[src/rtl/timer_pkg.sv]
// Shared types and BCD helpers for the countdown timer bank.
// Channel states, MM:SS BCD layout and digit limits.
package timer_pkg;

  typedef enum logic [1:0] {
    IDLE  = 2'd0,
    RUN   = 2'd1,
    PAUSE = 2'd2,
    DONE  = 2'd3
  } state_t;

  localparam logic [3:0] SEC_MAX_TENS  = 4'h5;
  localparam logic [3:0] SEC_MAX_ONES  = 4'h9;
  localparam logic [7:0] SEC_MAX       = {SEC_MAX_TENS, SEC_MAX_ONES};
  localparam logic [3:0] MAX_BCD_DIGIT = 4'h9;

  typedef struct packed {
    logic [3:0] min10;
    logic [3:0] min1;
    logic [3:0] sec10;
    logic [3:0] sec1;
  } mmss_t;

  // One-second BCD decrement with borrow through seconds into minutes.
  function automatic mmss_t bcd_dec(input mmss_t t);
    mmss_t r;
    r = t;
    if (t.sec1 != 4'd0) begin
      r.sec1 = t.sec1 - 4'd1;
    end else begin
      r.sec1 = MAX_BCD_DIGIT;
      if (t.sec10 != 4'd0) begin
        r.sec10 = t.sec10 - 4'd1;
      end else begin
        r.sec10 = SEC_MAX_TENS;
        if (t.min1 != 4'd0) begin
          r.min1 = t.min1 - 4'd1;
        end else begin
          r.min1  = MAX_BCD_DIGIT;
          r.min10 = t.min10 - 4'd1;
        end
      end
    end
    return r;
  endfunction

  function automatic logic [7:0] sec_inc(input logic [7:0] s);
    logic [7:0] r;
    if (s == SEC_MAX)
      r = 8'h00;
    else if (s[3:0] == MAX_BCD_DIGIT)
      r = {s[7:4] + 4'd1, 4'd0};
    else
      r = {s[7:4], s[3:0] + 4'd1};
    return r;
  endfunction

endpackage

[src/rtl/timer_channel.sv]
// One MM:SS countdown channel: setpoint, BCD count and state.
// COUNTDOWN_AUTO_RELOAD_EN: reload setpoint on expiry and keep running.
module timer_channel
  import timer_pkg::*;
#(
  parameter int MIN_MAX = 99
) (
  input  logic   clk,
  input  logic   reset_p,
  input  logic   tick,
  input  logic   inc_min,
  input  logic   inc_sec,
  input  logic   start,
  input  logic   clear,
  input  logic   load,
  output mmss_t  setpoint,
  output mmss_t  count,
  output state_t state,
  output logic   alarm
);

  localparam logic [3:0] MM10 = 4'(MIN_MAX / 10);
  localparam logic [3:0] MM1  = 4'(MIN_MAX % 10);

  function automatic logic [7:0] min_inc(input logic [7:0] m);
    logic [7:0] r;
    if (m == {MM10, MM1})
      r = 8'h00;
    else if (m[3:0] == MAX_BCD_DIGIT)
      r = {m[7:4] + 4'd1, 4'd0};
    else
      r = {m[7:4], m[3:0] + 4'd1};
    return r;
  endfunction

  mmss_t dec;
  logic  tick_run;
  logic  do_load;
  logic  do_zero;
  logic  do_rest;

  always_comb begin
    dec      = bcd_dec(count);
    tick_run = tick && (state == RUN);
    do_load  = load | clear;
    do_zero  = !do_load && tick_run && (dec == '0);
    do_rest  = !do_load && !do_zero;
  end

  always_ff @(posedge clk) begin
    if (reset_p) begin
      setpoint <= '0;
      count    <= '0;
      state    <= IDLE;
      alarm    <= 1'b0;
    end else begin
      if (inc_sec)
        {setpoint.sec10, setpoint.sec1} <=
          sec_inc({setpoint.sec10, setpoint.sec1});
      if (inc_min)
        {setpoint.min10, setpoint.min1} <=
          min_inc({setpoint.min10, setpoint.min1});

      unique case (1'b1)
        do_load: begin
          count <= setpoint;
          state <= IDLE;
          alarm <= 1'b0;
        end
        do_zero: begin
`ifdef COUNTDOWN_AUTO_RELOAD_EN
          if (setpoint != '0) begin
            count <= setpoint;
            state <= RUN;
          end else begin
            count <= '0;
            state <= DONE;
          end
`else
          count <= '0;
          state <= DONE;
`endif
          alarm <= 1'b1;
        end
        do_rest: begin
          if (tick_run)
            count <= dec;
          if (start) begin
            unique case (state)
              IDLE:  if (count != '0) state <= RUN;
`ifdef COUNTDOWN_AUTO_RELOAD_EN
              // A pending alarm is acknowledged instead of pausing.
              RUN: begin
                if (alarm) alarm <= 1'b0;
                else       state <= PAUSE;
              end
`else
              RUN:   state <= PAUSE;
`endif
              PAUSE: state <= RUN;
              DONE: begin
                state <= IDLE;
                count <= setpoint;
                alarm <= 1'b0;
              end
            endcase
          end
        end
      endcase
    end
  end

endmodule

[src/rtl/countdown_timer_bank.sv]
// Bank of MM:SS countdown timers behind one button/set-mode front end.
// COUNTDOWN_AUTO_RELOAD_EN selects auto-reload in every channel.
module countdown_timer_bank
  import timer_pkg::*;
#(
  parameter int NUM_CH  = 4,
  parameter int MIN_MAX = 99,
  parameter int CH_W    = (NUM_CH > 1) ? $clog2(NUM_CH) : 1
) (
  input  logic              clk,
  input  logic              reset_p,
  input  logic              tick_sec,
  input  logic [CH_W-1:0]   sel_ch,
  input  logic              btn_set,
  input  logic              btn_inc_min,
  input  logic              btn_inc_sec,
  input  logic              btn_start,
  input  logic              btn_clear,
  output logic [15:0]       value,
  output logic              set_mode,
  output logic [NUM_CH-1:0] running,
  output logic [NUM_CH-1:0] alarm,
  output logic              alarm_any
);

  mmss_t  sp_a  [NUM_CH];
  mmss_t  cnt_a [NUM_CH];
  state_t st_a  [NUM_CH];

  logic [NUM_CH-1:0] run_w;
  logic [NUM_CH-1:0] al_w;
  logic              sel_ok;
  mmss_t             value_nxt;

  assign sel_ok = {1'b0, sel_ch} < (CH_W+1)'(NUM_CH);

  for (genvar g = 0; g < NUM_CH; g++) begin : g_ch
    logic hit;
    assign hit = sel_ok && (sel_ch == CH_W'(g));

    timer_channel #(
      .MIN_MAX (MIN_MAX)
    ) u_ch (
      .clk      (clk),
      .reset_p  (reset_p),
      .tick     (tick_sec),
      .inc_min  (hit && set_mode && btn_inc_min),
      .inc_sec  (hit && set_mode && btn_inc_sec),
      .start    (hit && !set_mode && btn_start),
      .clear    (hit && !set_mode && btn_clear),
      .load     (hit && set_mode && btn_set),
      .setpoint (sp_a[g]),
      .count    (cnt_a[g]),
      .state    (st_a[g]),
      .alarm    (al_w[g])
    );

    assign run_w[g] = (st_a[g] == RUN);
  end

  always_comb begin
    value_nxt = '0;
    if (sel_ok)
      value_nxt = set_mode ? sp_a[sel_ch] : cnt_a[sel_ch];
  end

  always_ff @(posedge clk) begin
    if (reset_p) begin
      set_mode  <= 1'b0;
      value     <= '0;
      running   <= '0;
      alarm     <= '0;
      alarm_any <= 1'b0;
    end else begin
      if (sel_ok && btn_set)
        set_mode <= !set_mode;
      value     <= value_nxt;
      running   <= run_w;
      alarm     <= al_w;
      alarm_any <= |al_w;
    end
  end

endmodule

[config.mk]
export PLATFORM = asap7
export DESIGN_NAME = countdown_timer_bank
export DESIGN_NICKNAME = d
export VERILOG_FILES = /design/src/rtl/timer_pkg.sv /design/src/rtl/timer_channel.sv /design/src/rtl/countdown_timer_bank.sv
export SDC_FILE = /design/constraint.sdc
export NUM_CORES = 1
export LEC_CHECK = 0
export BUFFER_PORTS_ARGS = -buffer_cell BUFx2_ASAP7_75t_R
export CAP_MARGIN = 20
export CORE_MARGIN = 1.2
export CORE_UTILIZATION = 24
export CORNER = TC
export DETAILED_ROUTE_END_ITERATION = 10
export GPL_TIMING_DRIVEN = 0
export HOLD_SLACK_MARGIN = 10.0
export PLACE_DENSITY = 0.45
export SLEW_MARGIN = 20
export SYNTH_ARGS = -nofsm -noshare
export SYNTH_HDL_FRONTEND = slang
export SYNTH_HIERARCHICAL = 1
export SYNTH_MINIMUM_KEEP_SIZE = 0
export SYNTH_SLANG_ARGS = --single-unit
export TNS_END_PERCENT = 1
[constraint.sdc]
# times in ps, capacitances in fF
create_clock -name clk -period 1040 [get_ports clk]
set_clock_uncertainty 10 [all_clocks]
set_input_delay 104 -clock clk [delete_from_list [all_inputs] [get_ports clk]]
set_output_delay 104 -clock clk [all_outputs]
set_load 1 [all_outputs]
[asap7_excerpts/config.mk]
# From asap7/config.mk (excerpt)
# A value set with ?= is a default, which the design's own settings replace.
export DONT_USE_CELLS          = *x1p*_ASAP7* *xp*_ASAP7*
export DONT_USE_CELLS          += SDF* ICG*
export MIN_ROUTING_LAYER       ?= M2
export MIN_CLK_ROUTING_LAYER   ?= M4
export MAX_ROUTING_LAYER       ?= M7
[asap7_excerpts/tech.lef]
# From asap7/lef/asap7_tech_1x_201209.lef (excerpt)
LAYER M1
  TYPE ROUTING ;
  DIRECTION VERTICAL ;
  PITCH 0.036 ;
  WIDTH 0.018 ;
END M1
LAYER M2
  TYPE ROUTING ;
  DIRECTION HORIZONTAL ;
  WIDTH 0.018 ;
  PITCH 0.045 0.036 ;
END M2
LAYER M3
  TYPE ROUTING ;
  DIRECTION VERTICAL ;
  PITCH 0.036 ;
  WIDTH 0.018 ;
END M3
LAYER M4
  TYPE ROUTING ;
  DIRECTION HORIZONTAL ;
  PITCH 0.048 ;
  WIDTH 0.024 ;
END M4
LAYER M5
  TYPE ROUTING ;
  DIRECTION VERTICAL ;
  PITCH 0.048 ;
  WIDTH 0.024 ;
END M5
LAYER M6
  TYPE ROUTING ;
  DIRECTION HORIZONTAL ;
  PITCH 0.064 ;
  WIDTH 0.032 ;
END M6
LAYER M7
  TYPE ROUTING ;
  DIRECTION VERTICAL ;
  PITCH 0.064 ;
  WIDTH 0.032 ;
  TYPE ROUTING ;
  DIRECTION VERTICAL ;
END M7
# From asap7/lef/asap7sc7p5t_28_R_1x_220121a.lef (excerpt)
SITE asap7sc7p5t
  CLASS CORE ;
  SIZE 0.054 BY 0.270 ;
END asap7sc7p5t
[asap7_excerpts/setRC.tcl]
# From asap7/setRC.tcl (excerpt)
# Resistance in kohm and capacitance in fF, per um of wire. Final timing uses extracted values instead.
set_layer_rc -layer M2 -resistance 4.62311E-02 -capacitance 1.84542E-01
set_layer_rc -layer M3 -resistance 3.63251E-02 -capacitance 1.53955E-01
set_layer_rc -layer M4 -resistance 2.03083E-02 -capacitance 1.89434E-01
set_layer_rc -layer M5 -resistance 1.93005E-02 -capacitance 1.71593E-01
set_layer_rc -layer M6 -resistance 1.18619E-02 -capacitance 1.76146E-01
set_layer_rc -layer M7 -resistance 1.25311E-02 -capacitance 1.47030E-01
set_wire_rc -signal -resistance 3.23151E-02 -capacitance 1.73323E-01
set_wire_rc -clock -resistance 5.13971E-02 -capacitance 1.44549E-01
[asap7_excerpts/cells.lib]
/* An excerpt, not the whole library; the values are those that the flow read. Cells: for some kinds
   of gate, the type with the most instances after synthesis of the first run. It also covers part
   of the worst setup path after synthesis of the first run. Delay tables are given for some arcs of
   that path. Further tables are examples, with their first few index points only. Units and nominal
   conditions, the same in each file, are given once. Everything else is left out. */
/* asap7/lib/NLDM/asap7sc7p5t_AO_RVT_TT_nldm_211120.lib.gz */
library (asap7sc7p5t_AO_RVT_TT_nldm_211120) {
  delay_model : table_lookup;
  capacitive_load_unit (1,ff);
  leakage_power_unit : "1pW";
  time_unit : "1ps";
  voltage_unit : "1V";
  nom_temperature : 25;
  nom_voltage : 0.7;
  operating_conditions (PVT_0P7V_25C) {
    process : 1;
    temperature : 25;
    voltage : 0.7;
  }
  cell (AO21x1_ASAP7_75t_R) {
    area : 0.08748;
    leakage_power () {
      value : 121.333;
    }
    pin (Y) {
      direction : output;
      function : "(A1 * A2) + (B)";
      max_capacitance : 46.08;
    }
    pin (A1) {
      direction : input;
      capacitance : 0.556025;
      rise_capacitance : 0.556025;
      fall_capacitance : 0.547479;
    }
    pin (A2) {
      direction : input;
      capacitance : 0.57002;
      rise_capacitance : 0.57002;
      fall_capacitance : 0.56961;
    }
    pin (B) {
      direction : input;
      capacitance : 0.570737;
      rise_capacitance : 0.56451;
      fall_capacitance : 0.570737;
    }
  }
}
/* asap7/lib/NLDM/asap7sc7p5t_INVBUF_RVT_TT_nldm_220122.lib.gz */
library (asap7sc7p5t_INVBUF_RVT_TT_nldm_211120) {
  lu_table_template (delay_template_7x7_x1) {
    variable_1 : input_net_transition;
    variable_2 : total_output_net_capacitance;
  }
  cell (INVx1_ASAP7_75t_R) {
    area : 0.04374;
    leakage_power () {
      value : 51.1588;
    }
    pin (Y) {
      direction : output;
      function : "!A";
      max_capacitance : 46.08;
      timing () {
        related_pin : "A";
        timing_sense : negative_unate;
        timing_type : combinational;
        cell_fall (delay_template_7x7_x1) {
          index_1 ("5, 10, 20, 40, 80, 160, 320");
          index_2 ("0.72, 1.44, 2.88, 5.76, 11.52, 23.04, 46.08");
          values ( \
            "6.00518, 8.39622, 13.0781, 22.4237, 41.1426, 78.379, 153.031", \
            "7.71302, 10.1596, 14.8368, 24.1492, 42.761, 80.0613, 154.617", \
            "10.1061, 13.3743, 18.4017, 27.697, 46.399, 83.5346, 158.105", \
            "13.269, 17.8226, 24.5832, 35.049, 53.655, 90.7296, 165.181", \
            "17.3575, 23.7179, 33.1966, 47.1425, 68.0362, 105.158, 179.514", \
            "22.5185, 31.2389, 44.3655, 63.7283, 92.1292, 134.491, 208.906", \
            "28.6074, 40.4989, 58.5851, 85.3283, 124.678, 182.428, 267.697" \
          );
        }
      }
    }
    pin (A) {
      direction : input;
      capacitance : 0.619928;
      rise_capacitance : 0.619928;
      fall_capacitance : 0.619647;
    }
  }
}
/* asap7/lib/NLDM/asap7sc7p5t_OA_RVT_TT_nldm_211120.lib.gz */
library (asap7sc7p5t_OA_RVT_TT_nldm_211120) {
  lu_table_template (delay_template_7x7_x1) {
    variable_1 : input_net_transition;
    variable_2 : total_output_net_capacitance;
  }
  cell (OA211x2_ASAP7_75t_R) {
    area : 0.11664;
    leakage_power () {
      value : 158.446;
    }
    pin (Y) {
      direction : output;
      function : "(A1 * B * C) + (A2 * B * C)";
      max_capacitance : 92.16;
    }
    pin (A1) {
      direction : input;
      capacitance : 0.488092;
      rise_capacitance : 0.483123;
      fall_capacitance : 0.488092;
    }
    pin (A2) {
      direction : input;
      capacitance : 0.516908;
      rise_capacitance : 0.516651;
      fall_capacitance : 0.516908;
    }
    pin (B) {
      direction : input;
      capacitance : 0.393812;
      rise_capacitance : 0.393812;
      fall_capacitance : 0.387549;
    }
    pin (C) {
      direction : input;
      capacitance : 0.404454;
      rise_capacitance : 0.404454;
      fall_capacitance : 0.395856;
    }
  }
  cell (OA21x2_ASAP7_75t_R) {
    area : 0.10206;
    pin (Y) {
      direction : output;
      function : "(A1 * B) + (A2 * B)";
      max_capacitance : 92.16;
      timing () {
        related_pin : "A1";
        timing_sense : positive_unate;
        timing_type : combinational;
        cell_rise (delay_template_7x7_x1) {
          index_1 ("5, 10, 20, 40, 80, 160, 320");
          index_2 ("1.44, 2.88, 5.76, 11.52, 23.04, 46.08, 92.16");
          values ( \
            "21.0349, 24.7127, 31.0961, 42.888, 65.8592, 111.526, 202.702", \
            "22.5516, 26.2269, 32.6024, 44.4034, 67.3865, 113.053, 204.213", \
            "25.8528, 29.4723, 35.859, 47.6353, 70.6087, 116.278, 207.46", \
            "31.4207, 35.1185, 41.488, 53.3278, 76.3307, 122.024, 213.208", \
            "39.0918, 42.889, 49.3248, 61.2205, 84.3366, 130.022, 221.215", \
            "49.5126, 53.5061, 60.0619, 71.9549, 95.0135, 140.977, 232.102", \
            "62.9081, 67.4055, 74.4146, 86.3333, 109.276, 155.125, 246.276" \
          );
        }
      }
    }
    pin (A1) {
      direction : input;
      capacitance : 0.554684;
      rise_capacitance : 0.547145;
      fall_capacitance : 0.554684;
    }
    pin (A2) {
      direction : input;
      capacitance : 0.584891;
      rise_capacitance : 0.583924;
      fall_capacitance : 0.584891;
    }
    pin (B) {
      direction : input;
      capacitance : 0.572654;
      rise_capacitance : 0.572654;
      fall_capacitance : 0.565111;
    }
  }
}
/* asap7/lib/NLDM/asap7sc7p5t_SEQ_RVT_TT_nldm_220123.lib */
library (asap7sc7p5t_SEQ_RVT_TT_nldm_220123) {
  power_lut_template (passive_power_template_7x1) {
    variable_1 : input_transition_time;
  }
  cell (DFFHQNx1_ASAP7_75t_R) {
    area : 0.2916;
    leakage_power () {
      value : 229.737;
    }
    pin (QN) {
      direction : output;
      function : "IQN";
      max_capacitance : 46.08;
    }
    pin (CLK) {
      direction : input;
      capacitance : 0.474736;
      rise_capacitance : 0.474467;
      fall_capacitance : 0.474736;
      internal_power () {
        when : "(!D * !QN)";
        fall_power (passive_power_template_7x1) {
          index_1 ("5, 10");
          values ( \
            "0.573837, 0.570405" \
          );
        }
      }
    }
    pin (D) {
      direction : input;
      capacitance : 0.558822;
      rise_capacitance : 0.558822;
      fall_capacitance : 0.555706;
    }
    ff (IQN,IQNN) {
      clocked_on : "CLK";
      next_state : "!D";
    }
  }
}
/* asap7/lib/NLDM/asap7sc7p5t_SIMPLE_RVT_TT_nldm_211120.lib.gz */
library (asap7sc7p5t_SIMPLE_RVT_TT_nldm_211120) {
  lu_table_template (delay_template_7x7_x1) {
    variable_1 : input_net_transition;
    variable_2 : total_output_net_capacitance;
  }
  cell (AND2x2_ASAP7_75t_R) {
    area : 0.08748;
    leakage_power () {
      value : 149.786;
    }
    pin (Y) {
      direction : output;
      function : "(A * B)";
      max_capacitance : 92.16;
    }
    pin (A) {
      direction : input;
      capacitance : 0.483326;
      rise_capacitance : 0.483326;
      fall_capacitance : 0.470103;
    }
    pin (B) {
      direction : input;
      capacitance : 0.526322;
      rise_capacitance : 0.526025;
      fall_capacitance : 0.526322;
    }
  }
  cell (AND4x1_ASAP7_75t_R) {
    area : 0.10206;
    pin (Y) {
      direction : output;
      function : "(A * B * C * D)";
      max_capacitance : 46.08;
      timing () {
        related_pin : "D";
        timing_sense : positive_unate;
        timing_type : combinational;
        cell_rise (delay_template_7x7_x1) {
          index_1 ("5, 10, 20, 40, 80, 160, 320");
          index_2 ("0.72, 1.44, 2.88, 5.76, 11.52, 23.04, 46.08");
          values ( \
            "29.5886, 33.749, 40.7354, 53.0173, 76.1411, 121.677, 212.504", \
            "30.4969, 34.6569, 41.6379, 53.9234, 77.0467, 122.586, 213.414", \
            "32.0554, 36.2086, 43.1849, 55.4628, 78.6047, 124.145, 214.974", \
            "34.6562, 38.8643, 45.865, 58.1706, 81.3226, 126.866, 217.701", \
            "38.5655, 42.8539, 50.0161, 62.5208, 85.8363, 131.424, 222.226", \
            "44.3207, 48.7929, 56.1568, 68.806, 92.2608, 138.17, 229.015", \
            "52.2976, 57.1565, 64.9363, 77.9742, 101.703, 147.589, 238.849" \
          );
        }
      }
    }
    pin (A) {
      direction : input;
      capacitance : 0.59462;
      rise_capacitance : 0.593463;
      fall_capacitance : 0.59462;
    }
    pin (B) {
      direction : input;
      capacitance : 0.552521;
      rise_capacitance : 0.552521;
      fall_capacitance : 0.541169;
    }
    pin (C) {
      direction : input;
      capacitance : 0.549304;
      rise_capacitance : 0.549304;
      fall_capacitance : 0.53609;
    }
    pin (D) {
      direction : input;
      capacitance : 0.567779;
      rise_capacitance : 0.567779;
      fall_capacitance : 0.554802;
    }
  }
}
==> Cells and area after synthesis of the first run, for the excerpt's cell types <==
{ "synth_cell_usage": {"columns": ["cell_type", "n", "total_area_um2"], "rows": [
  ["INVx1", 179, 7.829],
  ["DFFHQNx1", 166, 48.406],
  ["AO21x1", 158, 13.822],
  ["AND2x2", 126, 11.022],
  ["OA211x2", 74, 8.631],
  ["OA21x2", 70, 7.144],
  ["AND4x1", 31, 3.164],
  ["types not in the excerpt (30)", 503, 55.214],
  ["all cells", 1307, 155.233]
]} }

==> Cell delays on the worst setup path before layout of the first run <==
OpenSTA, ideal clock, no wires.
{ "synth_launch": {"path_kind": "in2reg", "input_arrival_ps": 104.0} }
{ "synth_arcs": {"columns": ["cell_type", "pins", "edge_in_out", "in_slew_ps", "load_cap_fF", "cell_delay_ps", "t_out_ps"], "rows": [
  ["INVx1", "A to Y", "rise to fall", 0.0, 2.65, 10.6, 114.6],
  ["BUFx2", "A to Y", "fall to fall", 19.1, 4.96, 30.2, 144.8],
  ["BUFx2", "A to Y", "fall to fall", 21.2, 5.40, 31.7, 176.6],
  ["AND2x2", "A to Y", "fall to fall", 22.6, 1.55, 26.5, 203.1],
  ["AND2x2", "A to Y", "fall to fall", 10.5, 1.51, 22.1, 225.2],
  ["NOR2x1", "A to Y", "fall to rise", 10.2, 3.98, 24.0, 249.1],
  ["AND4x1", "C to Y", "rise to rise", 38.8, 0.51, 33.9, 283.0],
  ["AND5x1", "E to Y", "rise to rise", 13.4, 0.93, 42.4, 325.5],
  ["AND5x2", "E to Y", "rise to rise", 18.8, 1.94, 43.8, 369.2],
  ["AND4x1", "D to Y", "rise to rise", 19.5, 1.13, 34.3, 403.6],
  ["OA21x2", "A1 to Y", "rise to rise", 18.8, 0.56, 23.2, 426.8]
]} }
{ "synth_capture": {"arrival_ps": 426.8, "required_time_ps": 1012.1, "slack_ps": 585.2} }

==> parameters.txt, run 1 <==
Parameter                              Value

Status
  Status    completed

Cells and area
  Count of placed standard cells in the final layout, fillers left out    1607
  Share of post-route cells with drive strength above 1    0.375
  Leading cell type in the layout, fill and taps excluded    INVx1_ASAP7_75t_R
  Multi-input combinational cell area    93.0 µm²
  Post-synthesis to final-layout area growth    11.0%
  Area taken by flip-flops and latches    48.4 µm²
  Leading cell types in the layout, fill and taps excluded    179 x INVx1_ASAP7_75t_R, 166 x DFFHQNx1_ASAP7_75t_R, 158 x AO21x1_ASAP7_75t_R, 126 x AND2x2_ASAP7_75t_R, 124 x AND3x1_ASAP7_75t_R
  Antenna Cells    0
  Net total in the final layout    1371
  Fill cells    2886

CTS
  Number of gates resized after CTS    0
  Inserted Clock Buffers    17
  Buffer depth of the longest clock path    2
  TritonCTS Sinks    166
  Count of buffers added by post-CTS timing repair for setup    0
  Skew-Pair Late Insertion Delay    85 ps
  Register clock-pin slew on the reported worst setup and hold paths    14 ps
  Cell chosen for the clock root    BUFx8_ASAP7_75t_R
  Clock tree from TritonCTS    done
  Hold bufs inserted after CTS    0
  H-tree depth reported by CTS    4

Placed design
  Half-perimeter wire length after detailed placement    3410 µm
  Setup WS pre-CTS    518 ps
  Final weighted congestion in routability-driven placement    0.585
  Quantity of I/O buffers inserted on ports    35
  Post-Place Cells    1575

Route
  Post-route DRC violation count    0
  M3 routed wirelength    2060 µm
  Via count    11900
  M2 WL    1950 µm
  Average detailed-routed wire length per instance    2.77 µm
  Detailed-route wire length    4450 µm
  Detailed-routed wire length on M4    299 µm
  Number of vias per cell    7.43
  Number of routed nets with antenna violations    0
  1st-iter DRT viols    301
  Initial DRT Pass Iterations    4

Worst setup path
  Launching element type of the critical path    flop
  Crit path arrival time    522 ps
  Largest fanout on the critical path    10
  Endpoint class of the critical path    flop
  Critical path class    reg -> reg
  Data required, critical path    1098 ps

Synthesis
  Warning count from the yosys run    36
  Seq/Total Area, Yosys    0.312
  Gate count after technology mapping    1307
  Flip-flop cell with the highest count after synthesis    DFFHQNx1_ASAP7_75t_R
  Mapped Avg Cell Area    0.119 µm²
  Synth Register Bits    166
  Number of distinct library cells after synthesis    37
  Post-synthesis async set-or-reset flop share    0
  Net count after synthesis    1317
  Post-synth design cell area    155 µm²

Die
  Initial Utilization    0.244
  Core Area    637 µm²
  Overall die width    27.8 µm
  Die Outline Area    775 µm²
  Die Height    27.8 µm
  Standard-cell rows    93
  Top-level port count    36

Global route
  First-pass GRT wire length    6370 µm
  Maximum number of pins on one net before global-route repair    22
  Global-route total usage across every layer    0.0691
  Number of global-route vias before repair    10200
  Total global routing overflow    0

Power
  Portion of total power attributed to combinational logic    0.169
  Switching Power    0.000141 W
  Cell-internal power    0.000383 W
  Maximum vdd ir drop    1.51 mV
  Clock network fraction of design power    0.438
  P per Cell Area    3040 nW/µm²
  Switching share of power    0.269
  Fraction of power consumed by sequential logic    0.392
  Standby leakage power    177 nW

STA
  Timing-limited maximum frequency    2.15 GHz
  Slew Limit Headroom    0.560
  Final setup violation count    0
  Post-route worst setup slack    576 ps
  Final Hold Vio Count    0
  Time the final worst path needs with I/O delays and setup    464 ps
  Setup TNS    0 ps
  Final-report max-slew violation count    0
  Slew @ Worst Pin    141 ps
  Share of the clock period used by the worst path after layout    0.446
  RSZ-0062 raised after global routing    no

Flow run
  Max-cap check violation count    0

Hold path
  Hold Crit Class    reg -> reg
[sequential cells by signal (all words and copies together), names as in the netlist]
register            cells
alarm                   4
alarm_any               1
g_ch.u_ch/alarm         4
g_ch.u_ch/count        64
g_ch.u_ch/setpoint     64
g_ch.u_ch/state         8
running                 4
set_mode                1
value                  16
[routing by layer]
layer | share of wire | vias to the layer above | GRT usage
M1 | - | 4604 | -
M2 | 0.44 | 6707 | 0.166
M3 | 0.46 | 543 | 0.131
M4 | 0.067 | 82 | 0.0217
M5 | 0.029 | 6 | 0.0195
M6 | 0.0013 | 2 | 0
M7 | 0.00022 | - | 0
[per-stage QoR]
step,power (W),utilization,hold slack (ps),area [µm²]
after global placement,0.000300,0.258,42.0,165
after detailed placement,0.000300,0.258,41.8,165
final,0.000524,0.270,41.6,172
after global routing,0.000539,0.270,42.5,172
after floorplan,0.000284,-,40.6,155
after CTS,0.000528,0.270,41.8,172
[cells in the mapped netlist (3+ instances only)]
cell type,number,share of area
BUFx3_ASAP7_75t_R,3,0.0017
XNOR2x2_ASAP7_75t_R,51,0.053
AND5x2_ASAP7_75t_R,16,0.030
OA211x2_ASAP7_75t_R,74,0.056
XNOR2x1_ASAP7_75t_R,5,0.0056
AOI211x1_ASAP7_75t_R,5,0.0056
NAND3x1_ASAP7_75t_R,4,0.0041
AO221x1_ASAP7_75t_R,11,0.010
BUFx2_ASAP7_75t_R,47,0.022
OR4x1_ASAP7_75t_R,14,0.0092
AND3x2_ASAP7_75t_R,6,0.0039
AND4x1_ASAP7_75t_R,31,0.020
AO21x1_ASAP7_75t_R,158,0.089
AO21x2_ASAP7_75t_R,3,0.0020
AND2x2_ASAP7_75t_R,126,0.071
AND3x1_ASAP7_75t_R,124,0.070
NAND2x1_ASAP7_75t_R,40,0.023
OAI21x1_ASAP7_75t_R,3,0.0023
INVx1_ASAP7_75t_R,179,0.050
BUFx6f_ASAP7_75t_R,8,0.0075
AND5x1_ASAP7_75t_R,12,0.0090
INVx2_ASAP7_75t_R,10,0.0038
OAI22x1_ASAP7_75t_R,10,0.0094
OR2x2_ASAP7_75t_R,21,0.012
AND4x2_ASAP7_75t_R,4,0.0030
DFFHQNx1_ASAP7_75t_R,166,0.31
OR3x1_ASAP7_75t_R,22,0.012
OA21x2_ASAP7_75t_R,70,0.046
NOR2x1_ASAP7_75t_R,45,0.025
AOI21x1_ASAP7_75t_R,25,0.019
BUFx4f_ASAP7_75t_R,5,0.0038
OR5x1_ASAP7_75t_R,4,0.0030
[power groups by stage]
stage / logic, W / registers (W) / clock network [W]
3_5_place_dp: 0.0000885 / 0.000211 / 0
5_1_grt: 0.0000923 / 0.000206 / 0.000241
4_1_cts: 0.0000888 / 0.000206 / 0.000234
2_1_floorplan: 0.0000739 / 0.000210 / 0
3_3_place_gp: 0.0000885 / 0.000211 / 0
6_report: 0.0000887 / 0.000206 / 0.000230
[worst paths after layout]
| path | depth (start not counted) | endpoint | slack, ps | from |
|---|---|---|---|---|
| worst min-delay path | 1 | g_ch[3].u_ch/count[0]$_SDFF_PP0_ | 42 | g_ch[3].u_ch/setpoint[0]$_SDFFE_PP0P_ |
| worst min register to register | 1 | g_ch[3].u_ch/count[0]$_SDFF_PP0_ | 42 | g_ch[3].u_ch/setpoint[0]$_SDFFE_PP0P_ |
| worst max-delay path | 11 | g_ch[1].u_ch/state[0]$_SDFFE_PP0P_ | 576 | set_mode$_SDFFE_PP0P_ |
| worst max register to register | 11 | g_ch[1].u_ch/state[0]$_SDFFE_PP0P_ | 576 | set_mode$_SDFFE_PP0P_ |
[worst max-delay path: stages (launching register included)]
cell                  delay (ps)
DFFHQNx1_ASAP7_75t_R          49
BUFx2_ASAP7_75t_R             30
INVx1_ASAP7_75t_R             31
BUFx2_ASAP7_75t_R             47
AND2x2_ASAP7_75t_R            35
AND2x2_ASAP7_75t_R            23
NOR2x1_ASAP7_75t_R            32
AND4x1_ASAP7_75t_R            37
AND5x1_ASAP7_75t_R            43
AND5x2_ASAP7_75t_R            46
AND4x1_ASAP7_75t_R            37
OA21x2_ASAP7_75t_R            25
[cells by family after synthesis]
group	share of synthesized area
AND/OR/NAND/NOR	0.299
AO/OA/AOI/OAI	0.242
buffers and inverters	0.0892
flip-flops	0.312
XOR/XNOR	0.0583
[layout make-up]
type	count	share of cell area
multi-input cells	889	0.540
flip-flops and latches	166	0.281
inverters	189	0.0488
well taps	233	0.0394
clock buffers	22	0.0382
plain buffers	63	0.0316
repair buffers	35	0.0148
clock inverters	10	0.00685
Note: power is estimated with default switching activity, not from simulation.
==> run 2: changes to the inputs <==
==> constraint.sdc (replaced) <==
# times in ps, capacitances in fF
create_clock -name clk -period 470 [get_ports clk]
set_clock_uncertainty 10 [all_clocks]
set_input_delay 47 -clock clk [delete_from_list [all_inputs] [get_ports clk]]
set_output_delay 47 -clock clk [all_outputs]
set_load 1 [all_outputs]
==> run 2 against run 1 <==
  * Sequential cell count unchanged
  * Non-clock buffer count increased by 1
  * Worst hold slack got worse by 24 ps
  * Clock power grew 120%
  * First-iteration DRC count is 13% higher
  * Sequential power rose by 120%
  * Global-route usage is essentially flat
  * Wire length is 0.11% lower
  * Core utilization about the same
  * Via count fell by 0.72%
  * Clock-buffer cell count is the same
  * Critical endpoint unchanged
  * Largest power group unchanged
==> parameters.txt, run 2 (synthesized netlist as in run 1, its figures left out) <==
Parameter                              Value

STA
  Final-report max-slew violation count    0 (unchanged)
  Setup TNS    0 ps (unchanged)
  Timing-limited maximum frequency    2.20 GHz (+2.1%)
  Slew @ Worst Pin    141 ps (+0.547 ps)
  Time the final worst path needs with I/O delays and setup    454 ps (-9.76 ps)
  RSZ-0062 raised after global routing    no
  Post-route worst setup slack    15.7 ps (-560 ps)
  Final setup violation count    0 (unchanged)
  Slew Limit Headroom    0.559 (-0.00171)
  Final Hold Vio Count    0 (unchanged)
  Share of the clock period used by the worst path after layout    0.967 (+0.520)

Global route
  Total global routing overflow    0 (unchanged)
  Number of global-route vias before repair    10200 (+0.059%)
  Maximum number of pins on one net before global-route repair    22 (unchanged)
  First-pass GRT wire length    6370 µm (about the same)
  Global-route total usage across every layer    0.0691 (about the same)

Route
  Number of routed nets with antenna violations    0 (unchanged)
  M3 routed wirelength    2060 µm (about the same)
  Number of vias per cell    7.37 (-0.78%)
  Post-route DRC violation count    0 (unchanged)
  M2 WL    1940 µm (-0.26%)
  1st-iter DRT viols    339 (+13%)
  Initial DRT Pass Iterations    4 (unchanged)
  Via count    11900 (-0.72%)
  Average detailed-routed wire length per instance    2.76 µm (-0.17%)
  Detailed-route wire length    4440 µm (-0.11%)
  Detailed-routed wire length on M4    303 µm (+1.3%)

Power
  Standby leakage power    177 nW (about the same)
  P per Cell Area    6730 nW/µm² (+120%)
  Maximum vdd ir drop    3.34 mV (+120%)

Status
  Status    completed

Worst setup path
  Endpoint class of the critical path    flop
  Crit path arrival time    512 ps (-9 ps)
  Critical path class    reg -> reg
  Data required, critical path    528 ps (-570 ps)
  Cell count of the worst reg-to-reg path    11 (unchanged)
  Largest fanout on the critical path    10 (unchanged)
  Register-to-register setup slack    16 ps (-560 ps)
  Launching element type of the critical path    flop

Die
  Initial Utilization    0.244 (unchanged)
  Die Height    27.8 µm (unchanged)
  Top-level port count    36 (unchanged)
  Core Area    637 µm² (unchanged)
  Standard-cell rows    93 (unchanged)
  Die Outline Area    775 µm² (unchanged)
  Overall die width    27.8 µm (unchanged)

Placed design
  Half-perimeter wire length after detailed placement    3410 µm (unchanged)
  Final weighted congestion in routability-driven placement    0.585 (unchanged)
  Setup WS pre-CTS    5.28 ps (-513 ps)
  Post-Place Cells    1575 (unchanged)
  Quantity of I/O buffers inserted on ports    35 (unchanged)
  Post-detailed-placement cell area    165 µm² (unchanged)

Cells and area
  Post-synthesis to final-layout area growth    11.1% (about the same)
  Leading cell type in the layout, fill and taps excluded    INVx1_ASAP7_75t_R
  Leading registers by flop count    g_ch.u_ch/count (64), g_ch.u_ch/setpoint (64), value (16)
  Final core utilization    0.271 (about the same)
  Share of post-route cells with drive strength above 1    0.375 (+0.000455)
  Leading cell types in the layout, fill and taps excluded    179 x INVx1_ASAP7_75t_R, 166 x DFFHQNx1_ASAP7_75t_R, 158 x AO21x1_ASAP7_75t_R, 126 x AND2x2_ASAP7_75t_R, 124 x AND3x1_ASAP7_75t_R
  Net total in the final layout    1372 (+0.073%)
  Antenna Cells    0 (unchanged)
  Post-route cell area    172 µm² (about the same)
  Count of placed standard cells in the final layout, fillers left out    1608 (+0.062%)

CTS
  Inserted Clock Buffers    17 (unchanged)
  Clock tree from TritonCTS    done
  Count of buffers added by post-CTS timing repair for setup    0 (unchanged)
  Skew-Pair Late Insertion Delay    86 ps (about the same)
  Cell chosen for the clock root    BUFx8_ASAP7_75t_R
  Buffer depth of the longest clock path    2 (unchanged)
  Register clock-pin slew on the reported worst setup and hold paths    14 ps (about the same)
  TritonCTS Sinks    166 (unchanged)
  H-tree depth reported by CTS    4 (unchanged)

Hold path
  Hold-critical path depth    2 (+1)
  Hold Crit Class    in -> reg

Flow run
  Max-cap check violation count    0 (unchanged)
-- run 2: critical path, cell delays in order (launching register included) --
cell and delay (ps):
DFFHQNx1_ASAP7_75t_R 49, BUFx2_ASAP7_75t_R 30, INVx1_ASAP7_75t_R 31, BUFx3_ASAP7_75t_R 41, AND2x2_ASAP7_75t_R 31, AND2x2_ASAP7_75t_R 22
NOR2x1_ASAP7_75t_R 32, AND4x1_ASAP7_75t_R 37, AND5x1_ASAP7_75t_R 43, AND5x2_ASAP7_75t_R 46, AND4x1_ASAP7_75t_R 37, OA21x2_ASAP7_75t_R 25
-- run 2: area by class of cell --
cell class                      instances  area, µm²
Buffer                                 63       5.45
Clock buffer                           22       6.58
Clock inverter                         10       1.18
Fill cell                            2884        465
Inverter                              189       8.41
Multi-Input combinational cell        889       93.0
Sequential cell                       166       48.4
Tap cell                              233       6.79
Timing Repair Buffer                   36       2.62
-- run 2: final timing paths --
path,start,endpoint
max reg2reg,set_mode$_SDFFE_PP0P_,g_ch[1].u_ch/state[0]$_SDFFE_PP0P_
min,reset_p,g_ch[0].u_ch/count[15]$_SDFF_PP0_
min reg2reg,g_ch[3].u_ch/setpoint[0]$_SDFFE_PP0P_,g_ch[3].u_ch/count[0]$_SDFF_PP0_
max,set_mode$_SDFFE_PP0P_,g_ch[1].u_ch/state[0]$_SDFFE_PP0P_
-- run 2: metrics by stage --
stage / total power, W / hold WS, ps
detailed placement: 0.000663 / 41.8
global placement: 0.000663 / 42.0
floorplan: 0.000628 / 31.7
global route: 0.00119 / 19.7
finish: 0.00116 / 17.2
CTS: 0.00117 / 15.7
-- run 2: layer usage --
| metal | part of all wire | GRT usage |
|---|---|---|
| M4 | 0.068 | 0.0217 |
| M6 | 0.00023 | 0 |
| M7 | 0 | 0 |
| M3 | 0.46 | 0.131 |
| M5 | 0.029 | 0.0194 |
| M2 | 0.44 | 0.166 |
-- run 2: report_power, final --
group,total (W),switching [W],internal (W)
combinational,0.000196,0.0000996,0.0000968
clock,0.000509,0.000199,0.000310
sequential,0.000455,0.0000143,0.000441
total,0.00116,0.000313,0.000848
-- run 2: timing repair --
action | CTS | global route
hold buffers | 1 | 0
endpoints found under the hold margin | 1 | 0
endpoints found under the setup margin | 0 | 4
resized for setup | 0 | 1
